$ cat config.mk
export PLATFORM = asap7
export DESIGN_NAME = csr_trap_unit
export DESIGN_NICKNAME = d
export VERILOG_FILES = /design/src/rtl/csr_trap_unit.sv
export SDC_FILE = /design/constraint.sdc
export NUM_CORES = 1
export LEC_CHECK = 0
export BUFFER_PORTS_ARGS = -buffer_cell BUFx3_ASAP7_75t_R
export CORE_UTILIZATION = 50
export CORNER = TC
export DETAILED_ROUTE_END_ITERATION = 10
export PLACE_DENSITY = 0.71
export SYNTH_ARGS = -nofsm -noshare
export SYNTH_HDL_FRONTEND = slang
export SYNTH_SLANG_ARGS = --single-unit
$ cat constraint.sdc
# times in ps, capacitances in fF
create_clock -name clk -period 640 [get_ports clk]
set_input_delay 0 -clock clk [delete_from_list [all_inputs] [get_ports clk]]
set_output_delay 0 -clock clk [all_outputs]
set_load 5 [all_outputs]
$ cat src/rtl/csr_trap_unit.sv
// Machine-mode CSR file and trap/mret sequencer for the RV32 core.
// Zicsr accesses read the old value combinationally; traps and mret issue a registered fetch redirect.
module csr_trap_unit #(
  parameter int unsigned     XLEN        = 32,
  parameter logic [XLEN-1:0] RESET_MTVEC = 32'h0000_0100,
  parameter logic [XLEN-1:0] HART_ID     = '0,
  parameter logic [XLEN-1:0] MISA_VALUE  = 32'h4000_0100
) (
  input  logic            clk,
  input  logic            rst_n,
  input  logic            csr_req_i,
  input  logic [1:0]      csr_op_i,
  input  logic [11:0]     csr_addr_i,
  input  logic [XLEN-1:0] csr_wdata_i,
  input  logic            csr_no_write_i,
  output logic [XLEN-1:0] csr_rdata_o,
  output logic            csr_illegal_o,
  input  logic            trap_req_i,
  input  logic [XLEN-1:0] trap_cause_i,
  input  logic [XLEN-1:0] trap_pc_i,
  input  logic [XLEN-1:0] trap_tval_i,
  input  logic            mret_i,
  output logic            redirect_valid_o,
  output logic [XLEN-1:0] redirect_pc_o,
  output logic            irq_enable_o
);

  localparam logic [11:0] ADDR_MVENDORID  = 12'hF11;
  localparam logic [11:0] ADDR_MARCHID    = 12'hF12;
  localparam logic [11:0] ADDR_MIMPID     = 12'hF13;
  localparam logic [11:0] ADDR_MHARTID    = 12'hF14;
  localparam logic [11:0] ADDR_MCONFIGPTR = 12'hF15;
  localparam logic [11:0] ADDR_MSTATUS    = 12'h300;
  localparam logic [11:0] ADDR_MISA       = 12'h301;
  localparam logic [11:0] ADDR_MTVEC      = 12'h305;
  localparam logic [11:0] ADDR_MEPC       = 12'h341;
  localparam logic [11:0] ADDR_MCAUSE     = 12'h342;
  localparam logic [11:0] ADDR_MTVAL      = 12'h343;
  localparam logic [11:0] ADDR_MCYCLE     = 12'hB00;

  localparam logic [1:0] OP_NONE = 2'b00;
  localparam logic [1:0] OP_RW   = 2'b01;
  localparam logic [1:0] OP_RS   = 2'b10;

  logic            mie;
  logic            mpie;
  logic [XLEN-1:0] mtvec;
  logic [XLEN-1:0] mepc;
  logic [XLEN-1:0] mcause;
  logic [XLEN-1:0] mtval;
  logic [XLEN-1:0] mcycle;

  logic            addr_hit;
  logic [XLEN-1:0] old_val;
  logic [XLEN-1:0] mstatus_val;
  logic            write_implied;
  logic            csr_we;
  logic [XLEN-1:0] wval;
  logic [XLEN-1:0] mtvec_wval;
  logic [XLEN-1:0] trap_target;
  logic [XLEN-1:0] vec_offset;

  always_comb begin
    mstatus_val        = '0;
    mstatus_val[3]     = mie;
    mstatus_val[7]     = mpie;
    mstatus_val[12:11] = 2'b11;
  end

  always_comb begin
    addr_hit = 1'b1;
    old_val  = '0;
    case (csr_addr_i)
      ADDR_MVENDORID, ADDR_MARCHID, ADDR_MIMPID, ADDR_MCONFIGPTR: old_val = '0;
      ADDR_MHARTID: old_val = HART_ID;
      ADDR_MSTATUS: old_val = mstatus_val;
      ADDR_MISA:    old_val = MISA_VALUE;
      ADDR_MTVEC:   old_val = mtvec;
      ADDR_MEPC:    old_val = mepc;
      ADDR_MCAUSE:  old_val = mcause;
      ADDR_MTVAL:   old_val = mtval;
      ADDR_MCYCLE:  old_val = mcycle;
      default:      addr_hit = 1'b0;
    endcase
  end

  assign csr_rdata_o   = old_val;
  assign write_implied = (csr_op_i == OP_RW) || !csr_no_write_i;
  assign csr_illegal_o = csr_req_i && (csr_op_i != OP_NONE) &&
                         (!addr_hit || ((csr_addr_i[11:10] == 2'b11) && write_implied));
  // Trap and mret outrank the CSR write, so a colliding write is simply dropped.
  assign csr_we = csr_req_i && (csr_op_i != OP_NONE) && !csr_illegal_o && write_implied &&
                  !trap_req_i && !mret_i;

  always_comb begin
    case (csr_op_i)
      OP_RW:   wval = csr_wdata_i;
      OP_RS:   wval = old_val | csr_wdata_i;
      default: wval = old_val & ~csr_wdata_i;
    endcase
  end

  // Reserved vector modes (2, 3) leave the current mode in place.
  assign mtvec_wval  = {wval[XLEN-1:2], wval[1] ? mtvec[1:0] : wval[1:0]};
  assign vec_offset  = ((mtvec[1:0] == 2'b01) && trap_cause_i[XLEN-1]) ?
                       ({1'b0, trap_cause_i[XLEN-2:0]} << 2) : '0;
  assign trap_target = {mtvec[XLEN-1:2], 2'b00} + vec_offset;

  assign irq_enable_o = mie;

  always_ff @(posedge clk or negedge rst_n) begin
    if (!rst_n) begin
      mie              <= 1'b0;
      mpie             <= 1'b0;
      mtvec            <= RESET_MTVEC;
      mepc             <= '0;
      mcause           <= '0;
      mtval            <= '0;
      mcycle           <= '0;
      redirect_valid_o <= 1'b0;
      redirect_pc_o    <= '0;
    end else begin
      redirect_valid_o <= trap_req_i || mret_i;
      if (trap_req_i) begin
        redirect_pc_o <= trap_target;
        mepc          <= trap_pc_i & ~XLEN'(3);
        mcause        <= trap_cause_i;
        mtval         <= trap_tval_i;
        mpie          <= mie;
        mie           <= 1'b0;
      end else if (mret_i) begin
        redirect_pc_o <= mepc;
        mie           <= mpie;
        mpie          <= 1'b1;
      end else if (csr_we) begin
        case (csr_addr_i)
          ADDR_MSTATUS: begin
            mie  <= wval[3];
            mpie <= wval[7];
          end
          ADDR_MTVEC:  mtvec  <= mtvec_wval;
          ADDR_MEPC:   mepc   <= wval & ~XLEN'(3);
          ADDR_MCAUSE: mcause <= wval;
          ADDR_MTVAL:  mtval  <= wval;
          default: ;
        endcase
      end
      if (csr_we && (csr_addr_i == ADDR_MCYCLE)) mcycle <= wval;
      else                                       mcycle <= mcycle + XLEN'(1);
    end
  end

endmodule
$ cat asap7_excerpts/config.mk
# Excerpt of asap7/config.mk
# The design's config.mk overrides what is set with ?=.
export DONT_USE_CELLS          = *x1p*_ASAP7* *xp*_ASAP7*
export DONT_USE_CELLS          += SDF* ICG*
export IO_PLACER_H             ?= M4
export IO_PLACER_V             ?= M5
export MIN_ROUTING_LAYER       ?= M2
export MIN_CLK_ROUTING_LAYER   ?= M4
export MAX_ROUTING_LAYER       ?= M7
$ cat asap7_excerpts/tech.lef
# Excerpt of asap7/lef/asap7_tech_1x_201209.lef
LAYER M1
  TYPE ROUTING ;
  DIRECTION VERTICAL ;
  PITCH 0.036 ;
  WIDTH 0.018 ;
END M1
LAYER M2
  TYPE ROUTING ;
  DIRECTION HORIZONTAL ;
  WIDTH 0.018 ;
  PITCH 0.045 0.036 ;
END M2
LAYER M3
  TYPE ROUTING ;
  DIRECTION VERTICAL ;
  PITCH 0.036 ;
  WIDTH 0.018 ;
END M3
LAYER M4
  TYPE ROUTING ;
  DIRECTION HORIZONTAL ;
  PITCH 0.048 ;
  WIDTH 0.024 ;
END M4
LAYER M5
  TYPE ROUTING ;
  DIRECTION VERTICAL ;
  PITCH 0.048 ;
  WIDTH 0.024 ;
END M5
LAYER M6
  TYPE ROUTING ;
  DIRECTION HORIZONTAL ;
  PITCH 0.064 ;
  WIDTH 0.032 ;
END M6
LAYER M7
  TYPE ROUTING ;
  DIRECTION VERTICAL ;
  PITCH 0.064 ;
  WIDTH 0.032 ;
  TYPE ROUTING ;
  DIRECTION VERTICAL ;
END M7
# Excerpt of asap7/lef/asap7sc7p5t_28_R_1x_220121a.lef
SITE asap7sc7p5t
  CLASS CORE ;
  SIZE 0.054 BY 0.270 ;
END asap7sc7p5t
$ cat asap7_excerpts/setRC.tcl
# Excerpt of asap7/setRC.tcl
# kohm/um and fF/um, for estimates until the routed wires are extracted.
set_layer_rc -layer M2 -resistance 4.62311E-02 -capacitance 1.84542E-01
set_layer_rc -layer M3 -resistance 3.63251E-02 -capacitance 1.53955E-01
set_layer_rc -layer M4 -resistance 2.03083E-02 -capacitance 1.89434E-01
set_layer_rc -layer M5 -resistance 1.93005E-02 -capacitance 1.71593E-01
set_layer_rc -layer M6 -resistance 1.18619E-02 -capacitance 1.76146E-01
set_layer_rc -layer M7 -resistance 1.25311E-02 -capacitance 1.47030E-01
set_wire_rc -signal -resistance 3.23151E-02 -capacitance 1.73323E-01
set_wire_rc -clock -resistance 5.13971E-02 -capacitance 1.44549E-01
$ cat asap7_excerpts/cells.lib
/* Excerpt of the cell library that the flow read, with its values unchanged. Cells: for some kinds
   of gate, the type with the most instances after synthesis (run 1). It also covers part of the
   worst setup path after layout (run 1). Delay tables are given for some arcs of that path. All
   files have the units and conditions of the first. Everything else is left out. */
/* asap7/lib/NLDM/asap7sc7p5t_AO_RVT_TT_nldm_211120.lib.gz */
library (asap7sc7p5t_AO_RVT_TT_nldm_211120) {
  delay_model : table_lookup;
  capacitive_load_unit (1,ff);
  leakage_power_unit : "1pW";
  time_unit : "1ps";
  voltage_unit : "1V";
  input_threshold_pct_fall : 50;
  input_threshold_pct_rise : 50;
  nom_temperature : 25;
  nom_voltage : 0.7;
  output_threshold_pct_fall : 50;
  output_threshold_pct_rise : 50;
  slew_lower_threshold_pct_fall : 10;
  slew_lower_threshold_pct_rise : 10;
  slew_upper_threshold_pct_fall : 90;
  slew_upper_threshold_pct_rise : 90;
  operating_conditions (PVT_0P7V_25C) {
    process : 1;
    temperature : 25;
    voltage : 0.7;
  }
  cell (AO21x1_ASAP7_75t_R) {
    area : 0.08748;
    leakage_power () {
      value : 121.333;
    }
    pin (Y) {
      direction : output;
      function : "(A1 * A2) + (B)";
    }
    pin (A1) {
      direction : input;
      capacitance : 0.556025;
    }
    pin (A2) {
      direction : input;
      capacitance : 0.57002;
    }
    pin (B) {
      direction : input;
      capacitance : 0.570737;
    }
  }
}
/* asap7/lib/NLDM/asap7sc7p5t_INVBUF_RVT_TT_nldm_220122.lib.gz */
library (asap7sc7p5t_INVBUF_RVT_TT_nldm_211120) {
  cell (BUFx2_ASAP7_75t_R) {
    area : 0.0729;
    leakage_power () {
      value : 136.426;
    }
    pin (Y) {
      direction : output;
      function : "A";
    }
    pin (A) {
      direction : input;
      capacitance : 0.534279;
    }
  }
}
/* asap7/lib/NLDM/asap7sc7p5t_OA_RVT_TT_nldm_211120.lib.gz */
library (asap7sc7p5t_OA_RVT_TT_nldm_211120) {
  cell (OA21x2_ASAP7_75t_R) {
    area : 0.10206;
    leakage_power () {
      value : 177.822;
    }
    pin (Y) {
      direction : output;
      function : "(A1 * B) + (A2 * B)";
    }
    pin (A1) {
      direction : input;
      capacitance : 0.554684;
    }
    pin (A2) {
      direction : input;
      capacitance : 0.584891;
    }
    pin (B) {
      direction : input;
      capacitance : 0.572654;
    }
  }
}
/* asap7/lib/NLDM/asap7sc7p5t_SEQ_RVT_TT_nldm_220123.lib */
library (asap7sc7p5t_SEQ_RVT_TT_nldm_220123) {
  lu_table_template (delay_template_7x7) {
    variable_1 : input_net_transition;
    variable_2 : total_output_net_capacitance;
  }
  cell (DFFASRHQNx1_ASAP7_75t_R) {
    area : 0.37908;
    leakage_power () {
      value : 288.555;
    }
    pin (QN) {
      direction : output;
      function : "IQN";
      timing () {
        related_pin : "CLK";
        timing_sense : non_unate;
        timing_type : rising_edge;
        cell_fall (delay_template_7x7) {
          index_1 ("5, 10, 20, 40, 80, 160, 320");
          index_2 ("0.72, 1.44, 2.88, 5.76, 11.52, 23.04, 46.08");
          values ( \
            "52.3163, 58.133, 67.2161, 80.6453, 102.26, 141.037, 216.121", \
            "54.0278, 59.8579, 68.9454, 82.3745, 103.994, 142.767, 217.848", \
            "57.3852, 63.2169, 72.3062, 85.7377, 107.359, 146.133, 221.215", \
            "63.0432, 68.8819, 77.9739, 91.4094, 113.046, 151.79, 226.828", \
            "71.2421, 77.1001, 86.1947, 99.6339, 121.274, 160.028, 235.072", \
            "82.509, 88.3227, 97.4044, 110.844, 132.466, 171.227, 246.26", \
            "97.6352, 103.419, 112.47, 125.896, 147.549, 186.348, 261.403" \
          );
        }
      }
    }
    pin (CLK) {
      direction : input;
      capacitance : 0.462899;
    }
    pin (D) {
      direction : input;
      capacitance : 0.561679;
    }
    pin (RESETN) {
      direction : input;
      capacitance : 0.73979;
    }
    pin (SETN) {
      direction : input;
      capacitance : 1.07945;
    }
    ff (IQN,IQNN) {
      clear : "!SETN";
      clocked_on : "CLK";
      next_state : "!D";
      preset : "!RESETN";
    }
  }
}
/* asap7/lib/NLDM/asap7sc7p5t_SIMPLE_RVT_TT_nldm_211120.lib.gz */
library (asap7sc7p5t_SIMPLE_RVT_TT_nldm_211120) {
  lu_table_template (delay_template_7x7_x1) {
    variable_1 : input_net_transition;
    variable_2 : total_output_net_capacitance;
  }
  cell (AND3x2_ASAP7_75t_R) {
    area : 0.10206;
    pin (Y) {
      direction : output;
      function : "(A * B * C)";
      timing () {
        related_pin : "B";
        timing_sense : positive_unate;
        timing_type : combinational;
        cell_fall (delay_template_7x7_x1) {
          index_1 ("5, 10, 20, 40, 80, 160, 320");
          index_2 ("1.44, 2.88, 5.76, 11.52, 23.04, 46.08, 92.16");
          values ( \
            "16.9553, 19.8918, 25.0003, 34.5848, 53.4167, 90.9173, 165.796", \
            "18.847, 21.6752, 26.7911, 36.3883, 55.2168, 92.7217, 167.61", \
            "22.4304, 25.3431, 30.47, 39.9331, 58.9039, 96.4113, 171.303", \
            "28.5514, 31.5781, 36.7727, 46.3857, 65.224, 102.691, 177.595", \
            "36.8489, 40.1069, 45.4932, 55.1912, 74.0756, 111.565, 186.444", \
            "48.0033, 51.6298, 57.3868, 67.2389, 86.1811, 123.704, 198.552", \
            "62.7836, 66.9423, 73.2449, 83.6637, 102.634, 140.023, 215.046" \
          );
        }
      }
    }
    pin (A) {
      direction : input;
      capacitance : 0.590458;
    }
    pin (B) {
      direction : input;
      capacitance : 0.550805;
    }
    pin (C) {
      direction : input;
      capacitance : 0.584114;
    }
  }
  cell (NAND2x1_ASAP7_75t_R) {
    area : 0.08748;
    leakage_power () {
      value : 91.2355;
    }
    pin (Y) {
      direction : output;
      function : "(!A) + (!B)";
    }
    pin (A) {
      direction : input;
      capacitance : 0.990183;
    }
    pin (B) {
      direction : input;
      capacitance : 0.990331;
    }
  }
  cell (OR4x1_ASAP7_75t_R) {
    area : 0.10206;
    pin (Y) {
      direction : output;
      function : "(A) + (B) + (C) + (D)";
      timing () {
        related_pin : "D";
        timing_sense : positive_unate;
        timing_type : combinational;
        cell_fall (delay_template_7x7_x1) {
          index_1 ("5, 10, 20, 40, 80, 160, 320");
          index_2 ("0.72, 1.44, 2.88, 5.76, 11.52, 23.04, 46.08");
          values ( \
            "36.674, 40.7448, 47.3437, 58.3922, 78.1093, 115.792, 190.54", \
            "37.6846, 41.7428, 48.3407, 59.393, 79.099, 116.809, 191.546", \
            "39.549, 43.6281, 50.2253, 61.2706, 80.98, 118.685, 193.412", \
            "42.9612, 47.0284, 53.5922, 64.6341, 84.3385, 122.039, 196.768", \
            "47.8582, 52.0525, 58.8766, 70.0989, 89.9795, 127.712, 202.461", \
            "54.7942, 59.236, 66.3184, 77.8726, 98.0583, 136.125, 210.858", \
            "65.7483, 70.5089, 78.165, 90.1969, 110.737, 148.931, 224.166" \
          );
        }
      }
    }
    pin (A) {
      direction : input;
      capacitance : 0.596175;
    }
    pin (B) {
      direction : input;
      capacitance : 0.551855;
    }
    pin (C) {
      direction : input;
      capacitance : 0.547777;
    }
    pin (D) {
      direction : input;
      capacitance : 0.567232;
    }
  }
}
* Word level (Yosys, flattened, before mapping) *
Cells that the tools add are included.

operators by class
  equality and inequality tests = 16
  add/subtract/negate cells = 2
  bitwise gates (word level) = 6
  muxes and demuxes = 27
  reductions and logical operators = 32

operators by type and width
  cell                                             count
  two-way mux 32 bit                               16
  case mux 32 bit (7 select lines)                 1
  == test 12 x 10 -> 1 bit, second input constant  6
  == test 12 bit, second input constant            6
  case mux 32 bit (2 select lines)                 1
  adder 32 x 1 -> 32 bit, second input constant    1
  adder 32 bit                                     1
  AND 32 bit                                       1
  inverter 32 bit                                  1
  OR 32 bit                                        1
  nonzero test 2 bit                               6
  OR reduction 12 bit                              1
  logical AND 1 bit                                9
  two-way mux 1 bit                                9
  AND reduction 3 bit                              3
  nonzero test 3 bit                               2
  logical NOT 1 bit                                5
  AND reduction 5 bit                              1
  == test 2 bit, second input constant             2
  AND reduction 4 bit                              1
  logical OR 1 bit                                 3
  inverter 1 bit                                   3
  == test 2 x 1 -> 1 bit, second input constant    1
  != test 2 bit, second input constant             1
  AND reduction 2 bit                              1

word-level totals
  register bits = 194
  input bits = 148

* Logic depth before layout (Yosys ltp) *
Gate-level depths: netlist (run 1).

  depth after elaboration = 14
  mapped depth = 17

* Worst setup path after synthesis (run 1) *
OpenSTA, ideal clock, no wires.

  path kind = flip-flop to flip-flop
  start = register mtvec[0]
  end = register redirect_pc_o[24]
  arrival = 561.7 ps
  library setup time = 8.7 ps
  data required time = 631.3 ps
  path slack = 69.6 ps
  period minus slack after synthesis = 570.4 ps
  cell stages (with the launch flop) = 18
  cell sequence = DFFASRHQNx1 > BUFx2 > INVx1 > BUFx2 > BUFx2 > BUFx2 > AND3x1 > AND2x2 > FAx1 > NAND2x1 > AND4x1 > OA31x2 > AO221x1 > AO22x1 > AO32x1 > AOI21x1 > OA211x2 > AO221x1

on the way
  cells in the longest elaborated chain, start to end = 4

ends and longest elaborated chain
  item                      line  RTL
  start: declaration        47    logic [XLEN-1:0] mtvec;
  start signal: assignment  141   ADDR_MTVEC: mtvec <= mtvec_wval;
  logical AND 1 bit         105   assign vec_offset = ((mtvec[1:0] == 2'b01) && trap_cause_i[XLEN-1]) ?
  two-way mux 32 bit        105
  adder 32 bit              107   assign trap_target = {mtvec[XLEN-1:2], 2'b00} + vec_offset;
  two-way mux 32 bit        124   if (trap_req_i) begin
  end signal: assignment    125   redirect_pc_o <= trap_target;
  end signal: assignment    132   redirect_pc_o <= mepc;
  end: declaration          24    output logic [XLEN-1:0] redirect_pc_o,

No other way between the ends.
A chain may end at the register's enable or synchronous reset.

* Worst setup path in the final report (run 1) *
  start = register mcycle[0]
  end = register mcycle[31]

on the way
  cells in the longest elaborated chain, start to end = 2

ends and longest elaborated chain
  item                      line  RTL
  start: declaration        51    logic [XLEN-1:0] mcycle;
  start signal: assignment  148   if (csr_we && (csr_addr_i == ADDR_MCYCLE)) mcycle <= wval;
  start signal: assignment  149   else mcycle <= mcycle + XLEN'(1);
  adder 32 x 1 -> 32 bit    149
  two-way mux 32 bit        148

No other way between the ends.

* The excerpt's cells in the synthesized netlist (run 1) *
instances and area
  cell              count  total area (µm²)
  NAND2x1           272    23.795
  AO21x1            234    20.470
  DFFASRHQNx1       190    72.025
  BUFx2             154    11.227
  OA21x2            136    13.880
  OR4x1             16     1.633
  AND3x2            1      0.102
  other types (35)  838    93.414
  total             1841   236.546

* Slew, load and delay along the final worst setup path (run 1) *
Extracted parasitics: loads include the wires, and delays are computed at the effective capacitance, not at the whole load.

start of the path
  path kind = flip-flop to flip-flop
  launch clock arrival = 83.5 ps

arcs
  cell         timing arc  transitions   input wire delay (ps)  slew at the input (ps)  output load (fF)  cell delay (ps)  arrival at the output (ps)
  DFFASRHQNx1  CLK -> QN   rise -> fall  0.0                    16.5                    4.96              80.5             163.9
  OR5x1        A -> Y      fall -> fall  0.8                    54.4                    3.84              63.9             228.5
  OR5x1        D -> Y      fall -> fall  0.5                    40.0                    2.25              59.9             289.0
  OR4x1        D -> Y      fall -> fall  0.3                    28.4                    7.07              66.4             355.7
  OR5x1        D -> Y      fall -> fall  1.6                    59.4                    4.24              71.3             428.6
  OR5x1        E -> Y      fall -> fall  0.4                    42.9                    4.63              70.6             499.6
  OR4x1        D -> Y      fall -> fall  1.0                    46.2                    4.72              61.1             561.7
  OR4x1        C -> Y      fall -> fall  0.8                    43.7                    0.65              43.0             605.6
  AND3x2       B -> Y      fall -> fall  0.1                    14.1                    0.62              18.7             624.3

at the end point
  arrival = 624.3 ps
  data required time = 712.7 ps
  path slack = 88.4 ps

==> impl_metrics.yaml, run 1 <==
worst_setup_path:
  path_common_cell: "OR5x1"
  reg2reg_from: "mcycle[0]"
  r2r_end: "mcycle[31]"
  cp-startpoint: "mcycle[0]"
  critPathMaxStageDelay_ps: 80
  worstSetupPathType: "reg -> reg"
  required_ps: 713
  critPathLaunchType: "flop"
  rr_worst_depth: 8
  crit_chain: "OR5x1, OR5x1, OR4x1, OR5x1, OR5x1, OR4x1, OR4x1, AND3x2"
  cp_max_fo: 8
  regToRegSetupSlack_ps: 88
  slowest_stage: "DFFASRHQNx1"
  worst_ep_arrival_time_ps: 624
  endpoint_kind: "flop"
power_and_ir_drop:
  p_total_mw: 0.897
  switchingPower_mw: 0.305
  comb_power_share_pct: 26.0
  switching_share_pct: 34.0
  pwr-share-seq_pct: 33.3
  irDropWorstVdd_mv: 2.04
  internal_power_mw: 0.591
  power.leakage_nw: 253
  power_frac_clock_pct: 40.7
  power_density_nw_per_um2: 3050
sta:
  rsz0062_at_grt: "no"
  period_needed_ps: 552
  setup_violations: 0
  hold_viol_final: 0
  fin_tns_setup_ps: 0
  timing.final.crit_share_pct: 86.2
  skew_ps: 8.28
  relSlewSlack_pct: 9.95
  max_freq_mhz: 1810
  maxSlewViolCount: 0
  tightest_slew_ps: 288
finish:
  layout_common_cells: "BUFx2, NAND2x1, AO21x1, BUFx3"
  drive_gt1_share_pct: 46.7
  fin_nets: 2648
  layout_commonest_cell: "BUFx2"
  diodes: 0
  fin_cells: 2672
  syn2layout_area_growth_pct: 24.2
  fill_cells: 2441
grt:
  grt_overflow: 0
  grt_pass1_vias: 18500
  grt_pass1_wl_um: 10400
  grt_max_degree: 88
  globalRouteTotalUtil_pct: 14.9
min_path:
  hp-class: "in -> reg"
  holdPathStages: 5
  hold_start: "csr_wdata_i[18]"
  min_to: "mtvec[18]"
floorplan:
  die_area_um2: 564
  die_w_um: 23.8
  io_pins: 215
  num_rows: 80
  fp.dieH_um: 23.8
  initial_utilization_pct: 50.4
  core_um2: 469
drt:
  drc: 0
  finalWirelength_um: 7080
  firstDrtPassIters: 4
  drt_iter0_drc: 647
  via_per_inst: 7.95
  post_drt_wl_per_cell_um: 2.65
  ant_nets: 0
  vias: 21200
logic_synthesis:
  syn-cell-area_um2: 237
  synth.avg_cell_area_um2: 0.128
  synth_cells: 1841
  synth_ff_type: "DFFASRHQNx1"
  synth_warnings: 1
  yosysUniqueCellTypes: 42
  ys_ff_latch: 190
  ys_seq_area_share_pct: 30.4
  async_reset_ff_share_pct: 100
status:
  status: "finished clean"
clock_tree:
  cts_sinks: 190
  cts_hold_buf: 374
  cts_buffer_depth: 2
  post-cts-setup-buffers: 0
  cts.reportedPaths.clkPinSlew_ps: 17
  clk_latency_ps: 84
  cts_tree: "built"
  cts_buffers: 17
  clockRootBuffer: "BUFx8"
  htree_levels: 4
  ctsResizeCount: 0
placed_design:
  dpl.cell_count: 2265
  port_buffers: 210
  routabilityCongestion: 0.614
  dpl.hpwl_um: 5030
flow_run:
  maxCapViolCount: 0
## sequential cells by signal, indices dropped and copies added (netlist names)
register          count
mtvec                31
mcycle               32
mepc                 30
mcause               32
irq_enable_o          1
mtval                32
redirect_valid_o      1
mpie                  1
redirect_pc_o        30
## cells by family (layout without fill, tap and decap cells)
kind of cell | count (synthesis) | after routing | share of synthesized area [%]
flops | 190 | 190 | 30.4
xor+xnor | 112 | 112 | 7.59
other cells | 2 | 192 | 0.0370
compound gates | 639 | 639 | 30.7
simple gates | 633 | 633 | 24.0
fa+ha+maj | 11 | 11 | 0.641
buf+inv | 254 | 735 | 6.61
## worst max-delay path: cells and delay by family (launching register included)
kind | cells | cell delay [ps]
AND/OR/NAND/NOR | 8 | 455
flip-flops | 1 | 80
## cell type report
type	instances	area, µm²	area share [%]
clock buffer	18	5.51	1.88
tap	160	4.67	1.59
inverter	99	4.36	1.48
multi-input combinational	1395	149	50.6
timing repair buffer	604	47.6	16.2
clock inverter	14	2.55	0.868
sequential	190	72.0	24.5
tie	192	8.40	2.86
## per-layer routing
| metal | vias up | track usage [%] | part of all wire (%) | routed length [µm] |
|---|---|---|---|---|
| M7 | - | 0 | 0 | 0 |
| M6 | 0 | 0 | 0.071 | 5 |
| M2 | 11500 | 35.8 | 35 | 2460 |
| M5 | 8 | 3.68 | 3.5 | 251 |
| M4 | 227 | 4.59 | 15 | 1070 |
| M1 | 7557 | - | - | - |
| M3 | 1939 | 29.0 | 47 | 3300 |
## synth_stat cells (3+ instances only)
library cell  instances  area [µm²]
AND2x2               87        7.61
DFFASRHQNx1         190        72.0
OR4x1                16        1.63
AND3x1               57        4.99
AND4x1               12        1.22
AND5x1                3       0.350
OA31x2                5        1.09
NOR2x1               98        8.57
OA21x2              136        13.9
AO22x1               33        4.33
AO32x1               11        1.28
AO21x1              234        20.5
AO221x1              15        2.19
NOR3x1                4       0.642
OR3x1                28        2.45
OAI21x1              29        3.38
AO211x2               4       0.933
OA22x2               29        4.23
MAJx2                10        1.31
OR2x2                44        3.85
OA222x2              34        5.95
AOI22x1              12        1.75
AOI211x1              3       0.525
OAI22x1              11        1.60
OR5x1                 7       0.816
XNOR2x2              90        14.4
OA211x2              61        7.12
NAND3x1               4       0.642
AO31x2               10        2.33
INVx1                99        4.33
BUFx2               154        11.2
XOR2x2               22        3.53
AOI21x1               9        1.05
NAND2x1             272        23.8
## power by group through the flow
stage               logic, mW  clock network (mW)  registers, mW
floorplan               0.135                   0          0.296
global placement        0.182                   0          0.303
detailed placement      0.184                   0          0.303
CTS                     0.229               0.365          0.298
global route            0.242               0.375          0.299
finish                  0.233               0.365          0.298
## metrics by stage
| stage | hold slack [ps] | cell area, µm² | setup slack, ps | utilization, % |
|---|---|---|---|---|
| 6_report | 2.21 | 294 | 88.4 | 62.7 |
| 2_1_floorplan | -26.7 | 245 | 69.6 | - |
| 5_1_grt | 1.16 | 294 | 72.7 | 62.7 |
| 4_1_cts | 0.172 | 294 | 91.9 | 62.7 |
| 3_5_place_dp | 19.5 | 258 | 103 | 55.1 |
| 3_3_place_gp | 18.7 | 258 | 104 | 55.1 |
## worst max-delay path by stage
| stage | endpoint | slack [ps] |
|---|---|---|
| 2_1_floorplan | redirect_pc_o[24] | 70 |
| 3_5_place_dp | mcycle[31] | 103 |
| 6_report | mcycle[31] | 88 |
| 3_3_place_gp | mcycle[31] | 104 |
| 5_1_grt | redirect_pc_o[28] | 73 |
| 4_1_cts | redirect_pc_o[24] | 92 |
Note: power is estimated with default switching activity, not from simulation.
==> run 2, diff against run 1 <==
- REMOVE_ABC_BUFFERS: default -> 1
- SLEW_MARGIN: default -> 20
==> impl_metrics.yaml, run 2 (synthesis results as in run 1) <==
clock_tree:
  htree_levels: 4
  cts_buffers: 17
  clk_latency_ps: 86
  post-cts-setup-buffers: 0
  cts_sinks: 190
  cts.reportedPaths.clkPinSlew_ps: 14
  clockRootBuffer: "BUFx8"
  cts_buffer_depth: 2
  cts_tree: "built"
  ctsResizeCount: 0
worst_setup_path:
  endpoint_kind: "flop"
  critPathLaunchType: "flop"
  worstSetupPathType: "reg -> reg"
  cp_max_fo: 8
  worst_ep_arrival_time_ps: 656
  required_ps: 714
placed_design:
  routabilityCongestion: 0.609
  dpl.cell_count: 2272
  placed_cell_area_um2: 259
  dpl.hpwl_um: 4840
  port_buffers: 210
drt:
  drc: 0
  finalWirelength_um: 7170
  via_per_inst: 7.90
  post_drt_wl_per_cell_um: 2.62
  drt_iter0_drc: 601
  ant_nets: 0
  vias: 21600
  firstDrtPassIters: 4
finish:
  multi_input_area_um2: 149
  layout_commonest_cell: "BUFx2"
  fin_cells: 2732
  syn2layout_area_growth_pct: 26.1
  fin_nets: 2708
  drive_gt1_share_pct: 48.0
  final_cell_area_um2: 298
  layout_common_cells: "BUFx2, NAND2x1, AO21x1, BUFx3"
  fill_cells: 2547
  seqCellArea_um2: 72.0
  diodes: 0
  largestRegisters: "mcause x32, mcycle x32, mtval x32"
grt:
  grt_overflow: 0
  grt_pass1_vias: 19400
  grt_pass1_wl_um: 10600
  grt_max_degree: 88
  globalRouteTotalUtil_pct: 15.1
floorplan:
  num_rows: 80
  die_area_um2: 564
  core_um2: 469
  fp.dieH_um: 23.8
  io_pins: 215
  die_w_um: 23.8
  initial_utilization_pct: 50.4
sta:
  rsz0062_at_grt: "no"
  period_needed_ps: 582
  tightest_slew_ps: 224
  skew_ps: 10.7
  timing.final.crit_share_pct: 90.9
  holdWs_ps: 2.95
  fin_tns_setup_ps: 0
  maxSlewViolCount: 0
  relSlewSlack_pct: 29.9
  hold_viol_final: 0
  max_freq_mhz: 1720
  setup_violations: 0
power_and_ir_drop:
  switchingPower_mw: 0.290
  power_density_nw_per_um2: 3000
  switching_share_pct: 32.5
  comb_power_share_pct: 26.9
  power.leakage_nw: 260
  irDropWorstVdd_mv: 2.72
  internal_power_mw: 0.603
  pwr-share-seq_pct: 32.9
  power_frac_clock_pct: 40.2
min_path:
  hp-class: "in -> reg"
flow_run:
  maxCapViolCount: 0
status:
  status: "finished clean"
-- run 2: cell count changes in the layout (fill, tap and decap cells not counted), sizes merged --
cell and change:
CKINVDC -5, BUF +62, INV +3
-- run 2: worst max-delay path, stage by stage (launching register included) --
cell         delay (ps)
DFFASRHQNx1          75
OR5x1                72
OR5x1                67
OR4x1                72
OR5x1                75
OR5x1                74
OR4x1                63
OR4x1                44
AND3x2               19
-- run 2: power groups by stage --
stage          logic [mW]  registers, mW  clock network [mW]
3_3_place_gp        0.182          0.299                   0
3_5_place_dp        0.184          0.299                   0
2_1_floorplan       0.113          0.296                   0
5_1_grt             0.250          0.295               0.371
6_report            0.240          0.294               0.359
4_1_cts             0.233          0.294               0.359
-- run 2: path summary, 6_finish.rpt --
path | from | to | slack [ps] | depth (start not counted)
hold / removal | trap_tval_i[10] | mtval[10] | 3 | 6
setup reg to reg | mcycle[1] | mcycle[31] | 58 | 8
min in group asynchronous | rst_n | mtval[17] | 16 | 7
setup / recovery | mcycle[1] | mcycle[31] | 58 | 8
hold reg to reg | mpie | mpie | 60 | 1
max in group asynchronous | rst_n | mtvec[8] | 505 | 9
-- run 2: metrics by stage --
stage	util [%]	worst slack, ps	power [mW]
after floorplan	-	52.7	0.409
after global placement	55.3	81.2	0.481
after detailed placement	55.3	77.4	0.483
after CTS	63.0	69.4	0.885
after global routing	63.6	54.2	0.916
final	63.6	58.3	0.893
-- run 2: layer usage --
layer	track usage, %	share of wire (%)	routed length, µm	vias to the layer above
M1	-	-	-	7677
M2	34.3	33	2400	12000
M3	32.1	51	3650	1701
M4	3.73	13	898	203
M5	3.51	2.9	211	2
M6	0	0	0	2
M7	0.0896	0.070	5	-
-- run 2: area by class of cell --
| type | instances | area share, % |
|---|---|---|
| clock buffers | 20 | 1.97 |
| clock inverters | 12 | 0.347 |
| inverters | 99 | 1.47 |
| multi-input cells | 1395 | 49.9 |
| flip-flops and latches | 190 | 24.2 |
| well taps | 160 | 1.56 |
| tie cells | 192 | 2.82 |
| repair buffers | 664 | 17.8 |
-- run 2: what timing repair did --
| action | in CTS | in global routing |
|---|---|---|
| hold endpoints to repair | 224 | 33 |
| setup endpoints to repair | 0 | 0 |
| hold buffers | 399 | 25 |
==> run 3, diff against run 2 <==
- CELL_PAD_IN_SITES_DETAIL_PLACEMENT: default -> 2
- CELL_PAD_IN_SITES_GLOBAL_PLACEMENT: default -> 2
- CORE_UTILIZATION: 50 -> 39
- PLACE_DENSITY: 0.71 -> 0.81
==> impl_metrics.yaml, run 3 (synthesis results as in run 1) <==
worst_setup_path:
  worstSetupPathType: "reg -> reg"
  cp_top_family: "compound AO/OA/AOI/OAI gates"
  slowest_stage: "DFFASRHQNx1"
  reg2reg_from: "mtvec[0]"
  cp-startpoint: "mtvec[0]"
  critPathLaunchType: "flop"
  rr_worst_depth: 11
  r2r_end: "redirect_pc_o[29]"
  required_ps: 714
  endpoint_kind: "flop"
  critPathBufInv: 3
  regToRegSetupSlack_ps: 62
  crit_chain: "INVx2, BUFx6f, AND2x2, BUFx3, AO221x1, OA211x2, OA211x2, AO221x1, AOI211x1, XNOR2x2, AO21x1"
  critical_path_depth: 11
  worst_ep_arrival_time_ps: 652
  critPathMaxStageDelay_ps: 100
  cp_max_fo: 52
finish:
  drive_gt1_share_pct: 48.0
  diodes: 0
  syn2layout_area_growth_pct: 26.2
  fin_nets: 2709
  layout_commonest_cell: "BUFx2"
  largestRegisters: "mcause x32, mcycle x32, mtval x32"
  layout_common_cells: "BUFx2, NAND2x1, AO21x1, BUFx3"
sta:
  rsz0062_at_grt: "no"
  tightest_slew_ps: 231
  hold_viol_final: 0
  period_needed_ps: 578
  skew_ps: 7.72
  timing.final.crit_share_pct: 90.4
  relSlewSlack_pct: 27.8
  holdWs_ps: 5.19
  max_freq_mhz: 1730
  setup_ws_ps: 61.5
  fin_tns_setup_ps: 0
  maxSlewViolCount: 0
  setup_violations: 0
floorplan:
  num_rows: 90
  die_area_um2: 709
  io_pins: 215
  die_w_um: 26.6
  initial_utilization_pct: 39.6
  core_um2: 597
  fp.dieH_um: 26.6
grt:
  grt_pass1_vias: 21100
  grt_max_degree: 78
  globalRouteTotalUtil_pct: 15.4
  grt_overflow: 0
  grt_pass1_wl_um: 13200
drt:
  via_per_inst: 8.03
  drt_iter0_drc: 478
  drc: 0
  post_drt_wl_per_cell_um: 3.31
  route.m3.wl_um: 4930
  vias: 22100
  wl_m2_um: 3130
  route.m4.wl_um: 797
  finalWirelength_um: 9100
  firstDrtPassIters: 4
  ant_nets: 0
clock_tree:
  cts_tree: "built"
  ctsResizeCount: 0
  cts_buffer_depth: 2
  htree_levels: 4
  cts.reportedPaths.clkPinSlew_ps: 16
  cts_buffers: 17
  post-cts-setup-buffers: 0
  clk_latency_ps: 85
  clockRootBuffer: "BUFx8"
  cts_sinks: 190
power_and_ir_drop:
  p_total_mw: 0.914
  irDropWorstVdd_mv: 2.01
  power.leakage_nw: 260
  power_density_nw_per_um2: 3060
min_path:
  hold_start: "trap_tval_i[12]"
  hp-class: "in -> reg"
  min_to: "mtval[12]"
  holdPathStages: 6
placed_design:
  dpl.hpwl_um: 5700
  port_buffers: 210
  pre_cts_slack_ps: 96.4
  routabilityCongestion: 0.593
flow_run:
  maxCapViolCount: 0
status:
  status: "finished clean"
-- run 3: cell types whose count changed in the layout (fill, tap and decap cells not counted), moves of 2 or more --
cell,previous run,this run
INVx5,2,4
BUFx3,230,233
INVx4,7,5
INVx3,4,1
BUFx16f,19,16
-- run 3: worst max-delay path by stage --
| stage | slack [ps] | end |
|---|---|---|
| 2_1_floorplan | 53 | redirect_pc_o[28] |
| 3_3_place_gp | 101 | mcycle[31] |
| 3_5_place_dp | 96 | mcycle[31] |
| 4_1_cts | 87 | mcycle[30] |
| 5_1_grt | 60 | redirect_pc_o[29] |
| 6_report | 62 | redirect_pc_o[29] |
-- run 3: final cells by class --
class	count	area, µm²
Timing Repair Buffer	665	52.7
Tap cell	180	5.25
Fill cell	4126	298
Multi-Input combinational cell	1395	149
Sequential cell	190	72.0
Clock inverter	10	0.962
Tie cell	192	8.40
Clock buffer	22	6.11
Inverter	99	4.37
-- run 3: worst reg2reg max path, stage delays in order, from the launching register on --
cell,delay (ps)
DFFASRHQNx1,100
INVx2,24
BUFx6f,32
AND2x2,125
BUFx3,59
AO221x1,47
OA211x2,40
OA211x2,31
AO221x1,33
AOI211x1,17
XNOR2x2,39
AO21x1,21
-- run 3: stage by stage --
stage	utilization [%]	area, µm²	instances
CTS	49.9	298	2748
floorplan	-	234	1876
global placement	43.6	260	2296
finish	50.0	299	2753
global route	50.0	299	2753
detailed placement	43.6	260	2296
-- run 3: per-layer routing --
layer / vias to the layer above / GRT usage, % / part of all wire, %
M1: 7679 / - / -
M2: 12800 / 32.8 / 34
M3: 1464 / 35.2 / 54
M4: 196 / 2.69 / 8.8
M5: 4 / 3.19 / 2.5
M6: 2 / 0.0176 / 0.022
M7: - / 0.103 / 0.066
-- run 3: repair_timing --
action	CTS	global route
endpoints found under the hold margin	214	8
hold buffers	420	3
endpoints found under the setup margin	0	0
-- run 3: power by group --
| part | internal (mW) | total, mW | switching [mW] |
|---|---|---|---|
| registers | 0.277 | 0.296 | 0.0190 |
| logic | 0.123 | 0.248 | 0.125 |
| clock network | 0.209 | 0.370 | 0.161 |
